File: config.mk
export PLATFORM = ihp-sg13g2
export DESIGN_NAME = msi_snoop_bus
export DESIGN_NICKNAME = d
export VERILOG_FILES = /design/src/rtl/msi_snoop_bus.sv
export SDC_FILE = /design/constraint.sdc
export NUM_CORES = 1
export LEC_CHECK = 0
export ABC_AREA = 1
export BUFFER_PORTS_ARGS = -buffer_cell sg13g2_buf_1
export CAP_MARGIN = 15
export CORE_AREA = 35 35 106 109
export DETAILED_ROUTE_END_ITERATION = 8
export DIE_AREA = 0 0 141 144
export GPL_ROUTABILITY_DRIVEN = 0
export MAX_ROUTING_LAYER = Metal4
export PLACE_DENSITY = 0.85
export SYNTH_ARGS = -nofsm -noshare
export SYNTH_HDL_FRONTEND = slang
export SYNTH_SLANG_ARGS = --single-unit
File: constraint.sdc
create_clock -name clock -period 1.55 [get_ports clock]
set_clock_uncertainty 0.15 [all_clocks]
set_input_delay 0 -clock clock [delete_from_list [all_inputs] [get_ports clock]]
set_output_delay 0 -clock clock [all_outputs]
set_load 0.01 [all_outputs]
File: src/rtl/msi_snoop_bus.sv
// msi_snoop_bus: arbiter and sequencer for a shared snooping bus between
// MSI caches and one memory port. One transaction runs at a time: grant,
// optional snoop broadcast, optional dirty flush or memory access, then a
// one-cycle done pulse back to the owner.
module msi_snoop_bus #(
  parameter int NUM_PROC = 2,
  parameter int ADDR_W   = 2,
  parameter int DATA_W   = 4,
  parameter int SRC_W    = ($clog2(NUM_PROC) > 1) ? $clog2(NUM_PROC) : 1
) (
  input  logic                       clock,
  input  logic                       reset,
  input  logic [NUM_PROC-1:0]        req,
  input  logic [2*NUM_PROC-1:0]      req_op,
  input  logic [ADDR_W*NUM_PROC-1:0] req_addr,
  input  logic [DATA_W*NUM_PROC-1:0] req_wdata,
  output logic [NUM_PROC-1:0]        gnt,
  output logic [NUM_PROC-1:0]        done,
  output logic [DATA_W-1:0]          rdata,
  output logic                       snoop_valid,
  output logic [1:0]                 snoop_op,
  output logic [ADDR_W-1:0]          snoop_addr,
  output logic [SRC_W-1:0]           snoop_src,
  input  logic [NUM_PROC-1:0]        snoop_hit_m,
  input  logic [DATA_W*NUM_PROC-1:0] snoop_data,
  output logic                       mem_rd,
  output logic                       mem_wr,
  output logic [ADDR_W-1:0]          mem_addr,
  output logic [DATA_W-1:0]          mem_wdata,
  input  logic [DATA_W-1:0]          mem_rdata,
  input  logic                       mem_ready,
  output logic                       busy,
  output logic                       err
);

  localparam logic [1:0] OP_WB  = 2'd0;
  localparam logic [1:0] OP_INV = 2'd3;

  typedef enum logic [2:0] {
    ST_IDLE,
    ST_SNOOP,
    ST_FLUSH,
    ST_MEM,
    ST_DONE
  } state_t;

  state_t state_q, state_d;

  // Transaction context captured at grant time and held until done.
  logic [NUM_PROC-1:0] gnt_q, gnt_d;
  logic [SRC_W-1:0]    owner_q, owner_d;
  logic [1:0]          op_q, op_d;
  logic [ADDR_W-1:0]   addr_q, addr_d;
  logic [DATA_W-1:0]   wdata_q, wdata_d;
  logic [DATA_W-1:0]   flush_q, flush_d;
  logic [DATA_W-1:0]   rdata_q, rdata_d;
  logic [SRC_W-1:0]    last_q, last_d;
  logic                err_q, err_d;

  // Arbitration results.
  logic                pick_found;
  logic [NUM_PROC-1:0] pick_vec;
  logic [SRC_W-1:0]    pick_idx;
  logic [1:0]          pick_op;
  logic [ADDR_W-1:0]   pick_addr;
  logic [DATA_W-1:0]   pick_wdata;

  // Snoop response decode.
  logic [NUM_PROC-1:0] other_hits;
  logic                hit_found;
  logic                hit_multi;
  logic [DATA_W-1:0]   hit_data;

  // Round-robin pick: first requester above last_grant, else wrap to the lowest.
  always_comb begin
    pick_found = 1'b0;
    pick_vec   = '0;
    pick_idx   = '0;
    pick_op    = '0;
    pick_addr  = '0;
    pick_wdata = '0;
    for (int i = 0; i < NUM_PROC; i++) begin
      if (!pick_found && req[i] && (i > int'(last_q))) begin
        pick_found  = 1'b1;
        pick_vec[i] = 1'b1;
        pick_idx    = SRC_W'(i);
        pick_op     = req_op[2*i +: 2];
        pick_addr   = req_addr[ADDR_W*i +: ADDR_W];
        pick_wdata  = req_wdata[DATA_W*i +: DATA_W];
      end
    end
    for (int i = 0; i < NUM_PROC; i++) begin
      if (!pick_found && req[i]) begin
        pick_found  = 1'b1;
        pick_vec[i] = 1'b1;
        pick_idx    = SRC_W'(i);
        pick_op     = req_op[2*i +: 2];
        pick_addr   = req_addr[ADDR_W*i +: ADDR_W];
        pick_wdata  = req_wdata[DATA_W*i +: DATA_W];
      end
    end
  end

  // Snoop replies from everyone but the owner; lowest index supplies the data.
  always_comb begin
    other_hits = snoop_hit_m & ~gnt_q;
    hit_multi  = |(other_hits & (other_hits - NUM_PROC'(1)));
    hit_found  = 1'b0;
    hit_data   = '0;
    for (int i = 0; i < NUM_PROC; i++) begin
      if (!hit_found && other_hits[i]) begin
        hit_found = 1'b1;
        hit_data  = snoop_data[DATA_W*i +: DATA_W];
      end
    end
  end

  // Next-state and next-context logic for the transaction sequencer.
  always_comb begin
    state_d = state_q;
    gnt_d   = gnt_q;
    owner_d = owner_q;
    op_d    = op_q;
    addr_d  = addr_q;
    wdata_d = wdata_q;
    flush_d = flush_q;
    rdata_d = rdata_q;
    last_d  = last_q;
    err_d   = err_q;
    case (state_q)
      ST_IDLE: begin
        if (pick_found) begin
          gnt_d   = pick_vec;
          owner_d = pick_idx;
          op_d    = pick_op;
          addr_d  = pick_addr;
          wdata_d = pick_wdata;
          rdata_d = '0;
          state_d = (pick_op == OP_WB) ? ST_MEM : ST_SNOOP;
        end
      end
      ST_SNOOP: begin
        if (hit_multi) begin
          err_d = 1'b1;
        end
        if (op_q == OP_INV) begin
          state_d = ST_DONE;
        end else if (hit_found) begin
          flush_d = hit_data;
          state_d = ST_FLUSH;
        end else begin
          state_d = ST_MEM;
        end
      end
      ST_FLUSH: begin
        if (mem_ready) begin
          rdata_d = flush_q;
          state_d = ST_DONE;
        end
      end
      ST_MEM: begin
        if (mem_ready) begin
          if (op_q != OP_WB) begin
            rdata_d = mem_rdata;
          end
          state_d = ST_DONE;
        end
      end
      ST_DONE: begin
        last_d  = owner_q;
        gnt_d   = '0;
        state_d = ST_IDLE;
      end
      default: begin
        state_d = ST_IDLE;
      end
    endcase
  end

  // State register; reset aborts any transaction in flight.
  always_ff @(posedge clock) begin
    if (reset) begin
      state_q <= ST_IDLE;
    end else begin
      state_q <= state_d;
    end
  end

  // Transaction context registers; last grant resets to the top index so proc 0 wins first.
  always_ff @(posedge clock) begin
    if (reset) begin
      gnt_q   <= '0;
      owner_q <= '0;
      op_q    <= '0;
      addr_q  <= '0;
      wdata_q <= '0;
      flush_q <= '0;
      rdata_q <= '0;
      last_q  <= SRC_W'(NUM_PROC - 1);
      err_q   <= 1'b0;
    end else begin
      gnt_q   <= gnt_d;
      owner_q <= owner_d;
      op_q    <= op_d;
      addr_q  <= addr_d;
      wdata_q <= wdata_d;
      flush_q <= flush_d;
      rdata_q <= rdata_d;
      last_q  <= last_d;
      err_q   <= err_d;
    end
  end

  // Outputs are decoded from the registered state and context only.
  assign gnt         = gnt_q;
  assign done        = (state_q == ST_DONE) ? gnt_q : '0;
  assign rdata       = rdata_q;
  assign snoop_valid = (state_q == ST_SNOOP);
  assign snoop_op    = snoop_valid ? op_q : 2'd0;
  assign snoop_addr  = snoop_valid ? addr_q : '0;
  assign snoop_src   = snoop_valid ? owner_q : '0;
  assign mem_rd      = (state_q == ST_MEM) && (op_q != OP_WB);
  assign mem_wr      = (state_q == ST_FLUSH) || ((state_q == ST_MEM) && (op_q == OP_WB));
  assign mem_addr    = (mem_rd || mem_wr) ? addr_q : '0;
  assign mem_wdata   = (state_q == ST_FLUSH) ? flush_q : (mem_wr ? wdata_q : '0);
  assign busy        = (state_q != ST_IDLE);
  assign err         = err_q;

endmodule
==> results.py, run 1 <==
metrics = {
    "status": {
        "status": "complete, no violations",
    },
    "final_layout": {
        "nets": 352,
        "fill_cells": 203,
        "syn2layout_area_growth_pct": 42.72,
        "layout-drive-gt1-share_pct": 5.714,
        "multiInputGateArea_mm2": 0.001343,
        "diodes": 0,
        "seq_area_mm2": 0.001176,
    },
    "pwr": {
        "power.density_mw_per_mm2": 600.1,
        "p_switching_w": 0.0006903,
        "p_seq_share_pct": 50.6,
        "clockPowerShare_pct": 10.8,
        "internal_power_w": 0.001594,
        "ir_drop_uv": 7877,
        "leakagePower_nw": 88.22,
        "pwr-share-comb_pct": 38.6,
        "p_sw_share_pct": 30.22,
    },
    "min_path": {
        "min_path_cells": 6,
        "hp-class": "in -> reg",
    },
    "cts": {
        "path_clk_slew_ps": 40,
        "clock_latency_ps": 190,
        "ctsHoldBuffers": 28,
        "cts_buffer_depth": 2,
        "htreeDepth": 2,
        "root_buffer": "buf_4",
        "cts_setup_buffers": 0,
        "cts_tree": "built",
        "clkSinkCount": 24,
        "cts_resized": 0,
        "cts_made_buffers": 5,
    },
    "floorplanning": {
        "die_w_um": 141,
        "die_h_um": 144,
        "io-pin-count": 59,
        "tap_cells": 0,
        "row_count": 18,
        "core_area_mm2": 0.004801,
        "start_util_pct": 55.56,
        "die-area_mm2": 0.02030,
    },
    "critical_path": {
        "crit_path_end": "addr_q[0]$_SDFFE_PP0P_",
        "r2r_slack_ps": 70,
        "cp_max_fo": 7,
        "reg2reg_depth": 7,
        "cp-start-kind": "flip-flop",
        "crit_path_end_kind": "flip-flop",
        "timing.rr.start": "last_q$_SDFFE_PP1P_",
        "crit_required_ps": 1460,
        "arrival_ps": 1390,
        "crit_start": "last_q$_SDFFE_PP1P_",
        "reg2reg_to": "addr_q[0]$_SDFFE_PP0P_",
        "worstSetupPathType": "reg -> reg",
    },
    "sta": {
        "fin_tns_setup_ps": 0,
        "tightest_slew_ps": 290.8,
        "fin_crit_ps": 1479,
        "setup_viol_count_final": 0,
        "rsz0062_at_grt": "no",
        "max_slew_margin_pct": 88.40,
        "timing.hold.ws_ps": 11.98,
        "min_period_over_period_pct": 95.40,
        "final_max_slew_viol_count": 0,
        "max_freq_ghz": 0.6763,
        "hold_violations": 0,
        "drv_fanout": 0,
    },
    "synth": {
        "synth-compound-area-share_pct": 16.66,
        "yosys.area_share.simple_pct": 33.68,
        "synth_comb_area_leader": "simple AND/OR/NAND/NOR gates",
        "synth-warning-count": 1,
        "netlist_area_mm2": 0.002667,
        "netlist-cell-type-count": 25,
        "synth_cells": 196,
        "ys_seq_elements": 24,
        "muxShareOfSynthArea_pct": 0,
        "synth_area_per_cell_um2": 13.61,
        "yosysSeqAreaShare_pct": 44.08,
        "synthXorXnorAreaFrac_pct": 0,
    },
    "route": {
        "vias": 1682,
        "drt_iter0_markers": 132,
        "drc_errors": 0,
        "routed_wl_um": 7994,
        "drtAntennaViolNets": 0,
        "routed_via_density": 5.340,
        "wl_per_cell_um": 25.38,
        "dr.pass1.iters": 4,
    },
    "placement": {
        "hpwl_um": 5831,
        "io_buffers": 58,
    },
    "global_routing": {
        "grt_first_pass_wirelength_um": 12030,
        "grt_util_all_layers_pct": 7.314,
        "antenna_found_initial": 0,
        "grt_pass1_vias": 1655,
        "grt_max_degree": 9,
        "grt-ovfl-total": 0,
    },
    "job": {
        "maxCapViolations": 0,
    },
}
## synthesized netlist by cell type
library cell	count	area share [%]
nand2_1	37	10
nor3_1	1	0.34
buf_1	1	0.27
nand2b_1	8	2.7
and3_1	1	0.48
a21o_1	10	4.8
inv_4	1	0.41
dfrbpq_1	24	44
inv_1	16	3.3
nor2b_1	18	6.1
nand4_1	1	0.41
o21ai_1	8	2.7
tiehi	1	0.27
nor2_2	3	1.2
a21oi_1	19	6.5
a21oi_2	2	1.1
nand2_2	2	0.82
nor3_2	1	0.61
and2_1	3	1.0
buf_4	2	1.1
nor2b_2	3	1.4
nand3_1	8	2.7
inv_2	1	0.27
a22oi_1	4	1.6
nor2_1	21	5.7
## per-stage QoR
stage | area (um2) | utilization (%) | std cells | setup slack (ps) | power, W
after floorplan | 2834 | - | 219 | 470.6 | 0.001737
after global placement | 3277 | 68.25 | 282 | 375.0 | 0.001944
after detailed placement | 3277 | 68.25 | 282 | 296.0 | 0.001965
after CTS | 3807 | 79.29 | 315 | 79.61 | 0.002273
after global routing | 3807 | 79.29 | 315 | 5.783 | 0.002414
final | 3807 | 79.29 | 315 | 71.29 | 0.002284
## power groups by stage
| stage | sequential (W) | combinational [W] | clock, W |
|---|---|---|---|
| floorplan | 0.00115 | 0.000586 | 0 |
| global placement | 0.00116 | 0.000784 | 0 |
| detailed placement | 0.00117 | 0.000798 | 0 |
| CTS | 0.00116 | 0.000866 | 0.000250 |
| global route | 0.00117 | 0.000974 | 0.000270 |
| finish | 0.00116 | 0.000882 | 0.000247 |
## registers in the layout, indices dropped and copies added, names as in the netlist
name / cells
rdata: 4
err: 1
owner_q: 1
gnt: 2
flush_q: 4
wdata_q: 4
addr_q: 2
state_q: 3
last_q: 1
op_q: 2
## layer usage
layer | wire (um) | vias up | part of all wire, % | GRT usage (%)
Metal3 | 3277 | 59 | 41 | 7.963
Metal4 | 277 | 0 | 3.5 | 0
Metal1 | - | 868 | - | -
Metal2 | 4439 | 755 | 56 | 13.84
Metal5 | 0 | - | 0 | -
## worst max-delay path: stages, from the launching register on
cell	delay (ps)
dfrbpq_1	220
inv_1	50
a21oi_2	100
buf_1	190
nand2_1	80
a21o_1	110
dlygate4sd3_1	370
a21oi_1	70
## final cells by class
cell class | instances | area share (%)
Multi-Input combinational cell | 150 | 35.27
Sequential cell | 24 | 30.89
Timing Repair Buffer | 94 | 24.59
Tie cell | 24 | 4.576
Inverter | 18 | 2.765
Clock buffer | 5 | 1.907
## worst min path at each step
stage	from	to	slack [ps]
after floorplan	reset	state_q[1]$_SDFFE_PP0P_	-30
after global placement	reset	wdata_q[0]$_SDFFE_PP0P_	50
after detailed placement	reset	wdata_q[1]$_SDFFE_PP0P_	60
after CTS	mem_rdata[0]	rdata[0]$_SDFFE_PP0P_	4
after global routing	mem_rdata[3]	rdata[3]$_SDFFE_PP0P_	20
final	mem_rdata[3]	rdata[3]$_SDFFE_PP0P_	10
## kinds of logic after synthesis
logic type             Yosys count
AOI/OAI and AO/OA               43
buffers and inverters           21
DFF                             24
other                            1
and+or+nand+nor                107
## cells in the final DEF (no fill, tap or decap), types with 3 or more instances in the layout
master	Yosys	final
a21o_1	10	10
nor2b_1	18	18
a21oi_1	19	19
dfrbpq_1	24	24
o21ai_1	8	8
a22oi_1	4	4
buf_1	1	66
tiehi	1	24
nor2b_2	3	3
dlygate4sd3_1	0	28
nand2_1	37	37
and2_1	3	3
inv_1	16	16
nand3_1	8	8
buf_4	2	5
nor2_2	3	3
nand2b_1	8	8
nor2_1	21	21
No activity file was read; power rests on OpenSTA's default activity.
==> inputs of run 2 (changes only) <==
- CORE_AREA: 35 35 106 109 -> 35 35 110 113
- DIE_AREA: 0 0 141 144 -> 0 0 145 148
- MAX_ROUTING_LAYER: Metal4 -> unset
- PLACE_DENSITY: 0.85 -> 0.77
==> results.py, run 2 (synthesis gave the netlist of run 1 again) <==
metrics = {
    "floorplanning": {
        "die_w_um": 145,
        "io-pin-count": 59,
        "row_count": 19,
        "tap_cells": 0,
        "start_util_pct": 49.60,
        "core_area_mm2": 0.005378,
        "die-area_mm2": 0.02146,
        "die_h_um": 148,
    },
    "critical_path": {
        "crit_required_ps": 1470,
        "r2r_slack_ps": 100,
        "crit_path_end_kind": "flip-flop",
        "cp-start-kind": "flip-flop",
        "arrival_ps": 1370,
        "cp_max_fo": 6,
        "worstSetupPathType": "reg -> reg",
    },
    "global_routing": {
        "grt_first_pass_wirelength_um": 11330,
        "grt-ovfl-total": 0,
        "antenna_found_initial": 0,
        "grt_max_degree": 9,
        "grt_pass1_vias": 1637,
        "grt_util_all_layers_pct": 4.734,
    },
    "cts": {
        "cts_resized": 0,
        "cts_buffer_depth": 2,
        "path_clk_slew_ps": 50,
        "htreeDepth": 2,
        "clkSinkCount": 24,
        "cts_tree": "built",
        "clock_latency_ps": 190,
        "cts_made_buffers": 5,
        "root_buffer": "buf_4",
    },
    "sta": {
        "drv_fanout": 0,
        "timing.hold.ws_ps": 10.39,
        "hold_violations": 0,
        "setup_viol_count_final": 0,
        "max_slew_margin_pct": 89.22,
        "max_freq_ghz": 0.6909,
        "min_period_over_period_pct": 93.38,
        "fin_tns_setup_ps": 0,
        "rsz0062_at_grt": "no",
        "final_max_slew_viol_count": 0,
        "fin_crit_ps": 1447,
        "tightest_slew_ps": 270.3,
    },
    "pwr": {
        "leakagePower_nw": 123.0,
        "ir_drop_uv": 4897,
        "power.density_mw_per_mm2": 604.2,
        "total_power_w": 0.002290,
    },
    "route": {
        "wl_metal3_um": 3243,
        "vias": 1649,
        "wl_metal2_um": 4019,
        "drc_errors": 0,
        "routed_via_density": 5.252,
        "dr.pass1.iters": 4,
        "wl_per_cell_um": 24.21,
        "drtAntennaViolNets": 0,
        "drt_iter0_markers": 88,
        "metal4WireLength_um": 340,
        "routed_wl_um": 7603,
    },
    "final_layout": {
        "mostFrequentLayoutCells": "buf_1 (66), nand2_1 (37), dlygate4sd3_1 (27), dfrbpq_1 (24), tiehi (24)",
        "layout-drive-gt1-share_pct": 5.732,
        "syn2layout_area_growth_pct": 42.11,
        "utilization_pct": 70.48,
        "final_common_cell": "buf_1",
        "nets": 351,
        "diodes": 0,
    },
    "job": {
        "maxCapViolations": 0,
    },
    "status": {
        "status": "complete, no violations",
    },
    "placement": {
        "io_buffers": 58,
        "hpwl_um": 5910,
    },
    "min_path": {
        "hp-class": "in -> reg",
    },
}
[run 2: changes by cell type in the layout (fill, tap and decap cells not counted)]
cell / change
dlygate4sd3_1: -1
[run 2: area by class of cell]
| class | count | area (um2) |
|---|---|---|
| fillers | 259 | 1588 |
| repair buffers | 93 | 919.9 |
| clock buffers | 5 | 72.58 |
| multi-input cells | 150 | 1343 |
| flip-flops and latches | 24 | 1176 |
| inverters | 18 | 105.2 |
| tie cells | 24 | 174.2 |
[run 2: power by group]
group | switching [W] | internal, W
sequential | 0.0000833 | 0.00107
combinational | 0.000476 | 0.000414
clock | 0.000127 | 0.000119
[run 2: per-layer routing]
layer   global-route usage [%]  share of wire [%]
Metal4                       0                4.5
Metal5                       0                  0
Metal3                   7.626                 43
Metal2                   11.79                 53
[run 2: metrics by stage]
step | worst slack [ps] | instance area [um2] | std cells
after CTS | 83.80 | 3776 | 312
after floorplan | 470.6 | 2834 | 219
final | 102.6 | 3790 | 314
after global routing | 10.35 | 3790 | 314
after global placement | 266.1 | 3262 | 280
after detailed placement | 275.1 | 3262 | 280
[run 2: worst max-delay path: stages (launching register included)]
cell and delay, ps:
dfrbpq_1 180, inv_1 60, nand2_1 50, inv_1 100, nor2_1 180, a22oi_1 110, dlygate4sd3_1 420, a21oi_1 80
[run 2: worst paths after layout]
path,cells after the start,startpoint,to
setup reg to reg,7,gnt[0]$_SDFFE_PP0P_,flush_q[0]$_SDFFE_PP0P_
hold reg to reg,2,addr_q[1]$_SDFFE_PP0P_,addr_q[1]$_SDFFE_PP0P_
hold / removal,6,mem_rdata[1],rdata[1]$_SDFFE_PP0P_
setup / recovery,7,gnt[0]$_SDFFE_PP0P_,flush_q[0]$_SDFFE_PP0P_
[run 2: repair_timing]
action / in CTS / in global routing
hold endpoints to repair: 14 / 0
endpoints found under the setup margin: 0 / 2
hold buffers: 27 / 0
setup buffers: 0 / 2
==> inputs of run 3 (changes only) <==
- ABC_AREA: 1 -> 0
- CORE_AREA: 35 35 110 113 -> 35 35 111 114
- DIE_AREA: 0 0 145 148 -> 0 0 146 149
- PLACE_DENSITY: 0.77 -> 0.78
==> results.py, run 3 <==
metrics = {
    "cts": {
        "cts_buffer_depth": 2,
        "clkSinkCount": 24,
        "cts_tree": "built",
        "htreeDepth": 2,
        "root_buffer": "buf_4",
        "cts_made_buffers": 5,
        "cts_setup_buffers": 0,
        "path_clk_slew_ps": 40,
        "clock_latency_ps": 190,
    },
    "global_routing": {
        "antenna_found_initial": 0,
        "grt-ovfl-total": 0,
        "grt_util_all_layers_pct": 4.552,
        "grt_max_degree": 9,
        "grt_first_pass_wirelength_um": 11050,
        "grt_pass1_vias": 1665,
    },
    "critical_path": {
        "crit_chain": "buf_1 > nor2_1 > and2_2 > nand3_1 > a21oi_1 > dlygate4sd3_1",
        "worstSetupPathType": "reg -> reg",
        "cp_max_fo": 8,
        "crit_path_top_delay_cell": "dlygate4sd3_1",
        "cp-start-kind": "flip-flop",
        "crit_family": "buffers and inverters",
        "crit_path_end_kind": "flip-flop",
        "reg2reg_depth": 6,
        "arrival_ps": 1380,
        "crit_required_ps": 1470,
        "reg2reg_to": "err$_SDFFE_PP0P_",
        "worst-path-buf-inv": 2,
        "critPathMaxStageDelay_ps": 380,
        "timing.rr.start": "state_q[2]$_SDFFE_PP0P_",
        "r2r_slack_ps": 90,
        "cp_num_cells": 6,
    },
    "min_path": {
        "whs_endpoint": "state_q[1]$_SDFFE_PP0P_",
        "min_path_cells": 5,
        "hp-class": "in -> reg",
        "hp-start": "req_op[2]",
    },
    "sta": {
        "timing.hold.ws_ps": 7.803,
        "setup_ws_ps": 93.06,
        "fin_crit_ps": 1457,
        "hold_violations": 0,
        "max_slew_margin_pct": 90.90,
        "fin_tns_setup_ps": 0,
        "drv_fanout": 0,
        "setup_viol_count_final": 0,
        "rsz0062_at_grt": "no",
        "tightest_slew_ps": 228.1,
        "final_max_slew_viol_count": 0,
        "min_period_over_period_pct": 94.00,
        "max_freq_ghz": 0.6864,
    },
    "synth": {
        "synthTopCellsByCount": "a21oi_1 (27), dfrbpq_1 (24), and2_1 (17)",
        "synth_area_leaders": "dfrbpq_1 (42%), a21oi_1 (8.8%), and2_1 (5.5%)",
        "netlist-cell-type-count": 29,
        "yosysSeqAreaShare_pct": 42.30,
        "synth_area_per_cell_um2": 15.44,
        "synth_cells": 180,
        "synthFlopType": "dfrbpq_1",
        "synth.most_common_cell": "a21oi_1",
        "netlist_area_mm2": 0.002780,
        "yosys.area.top_type": "dfrbpq_1",
        "synth_top_area_share_pct": 42.30,
        "synth-warning-count": 1,
        "ys_seq_elements": 24,
    },
    "pwr": {
        "power.density_mw_per_mm2": 571.7,
        "leakagePower_nw": 142.9,
        "ir_drop_uv": 6990,
    },
    "placement": {
        "dp_cells": 260,
        "hpwl_um": 5696,
        "post-place-ws_ps": 334.7,
        "io_buffers": 58,
        "dpl_cell_area_mm2": 0.003277,
    },
    "route": {
        "dr.pass1.iters": 4,
        "drc_errors": 0,
        "wl_per_cell_um": 25.08,
        "routed_wl_um": 7324,
        "routed_via_density": 5.305,
        "drt_iter0_markers": 89,
        "drtAntennaViolNets": 0,
        "vias": 1549,
    },
    "final_layout": {
        "syn2layout_area_growth_pct": 36.42,
        "diodes": 0,
        "fin_cells": 292,
        "final_common_cell": "buf_1",
        "layout-drive-gt1-share_pct": 5.137,
        "nets": 329,
        "fill_cells": 296,
        "mostFrequentLayoutCells": "buf_1 (70), a21oi_1 (27), dlygate4sd3_1 (27), dfrbpq_1 (24), tiehi (24)",
        "final_cell_area_mm2": 0.003792,
    },
    "job": {
        "maxCapViolations": 0,
    },
    "floorplanning": {
        "die-area_mm2": 0.02175,
        "io-pin-count": 59,
        "die_h_um": 149,
        "die_w_um": 146,
        "tap_cells": 0,
        "core_area_mm2": 0.005734,
        "row_count": 20,
        "start_util_pct": 48.48,
    },
    "status": {
        "status": "complete, no violations",
    },
}
==> run 3: cell types whose count changed in the layout (fill, tap and decap cells not counted), moves of 9 or more <==
cell     previous run  this run
nor2_1             21        12
inv_1              16         3
a21o_1             10         0
nand2_1            37        15
and2_1              3        16
==> run 3: logic make-up (layout without fill, tap and decap cells) <==
logic type | after synthesis | after routing | share of synthesized area, %
other | 1 | 24 | 0.2611
AOI/OAI and AO/OA | 40 | 40 | 13.89
DFF | 24 | 24 | 42.30
and+or+nand+nor | 93 | 93 | 32.64
buffers and inverters | 17 | 106 | 7.638
muxes | 5 | 5 | 3.264
==> run 3: worst max path at each step <==
| stage | start | endpoint | slack, ps |
|---|---|---|---|
| 2_1_floorplan | state_q[0]$_SDFFE_PP0P_ | flush_q[0]$_SDFFE_PP0P_ | 470 |
| 3_3_place_gp | state_q[1]$_SDFFE_PP0P_ | state_q[1]$_SDFFE_PP0P_ | 340 |
| 3_5_place_dp | state_q[1]$_SDFFE_PP0P_ | state_q[1]$_SDFFE_PP0P_ | 330 |
| 4_1_cts | state_q[2]$_SDFFE_PP0P_ | err$_SDFFE_PP0P_ | 10 |
| 5_1_grt | state_q[2]$_SDFFE_PP0P_ | err$_SDFFE_PP0P_ | 5 |
| 6_report | state_q[2]$_SDFFE_PP0P_ | err$_SDFFE_PP0P_ | 90 |
==> run 3: worst reg2reg max path, stage by stage, from the launching register on <==
cell           delay (ps)
dfrbpq_1              240
buf_1                 120
nor2_1                 80
and2_2                180
nand3_1               100
a21oi_1                90
dlygate4sd3_1         380
==> run 3: final cells by class <==
cell class              instances  area, um2  area share [%]
repair buffers                 97      948.9           25.02
flip-flops and latches         24       1176           31.00
clock buffers                   5      72.58           1.914
multi-input cells             138       1386           36.55
inverters                       4      34.47          0.9091
tie cells                      24      174.2           4.593
==> run 3: per-stage QoR <==
stage / power [W] / util (%)
final: 0.002168 / 66.14
after global routing: 0.002294 / 66.14
after CTS: 0.002176 / 66.11
after detailed placement: 0.001884 / 57.15
after global placement: 0.001874 / 57.15
after floorplan: 0.001754 / -
==> run 3: power by group <==
part	switching, W	total [W]	internal [W]
clock network	0.000130	0.000249	0.000119
logic	0.000439	0.000791	0.000352
registers	0.0000869	0.00113	0.00104
total	0.000656	0.00217	0.00151
==> run 3: metal layers <==
layer   vias to the layer above  GRT usage [%]  routed length (um)
Metal5                        -              0                   0
Metal2                      687          11.31                3782
Metal4                        0              0                  94
Metal3                       17          7.344                3447
Metal1                      845              -                   -
==> run 3: repair_timing <==
item                                   in CTS  in global routing
endpoints found under the hold margin      15                  0
resized for setup                           0                  1
setup endpoints to repair                   0                  1
hold buffers                               27                  0
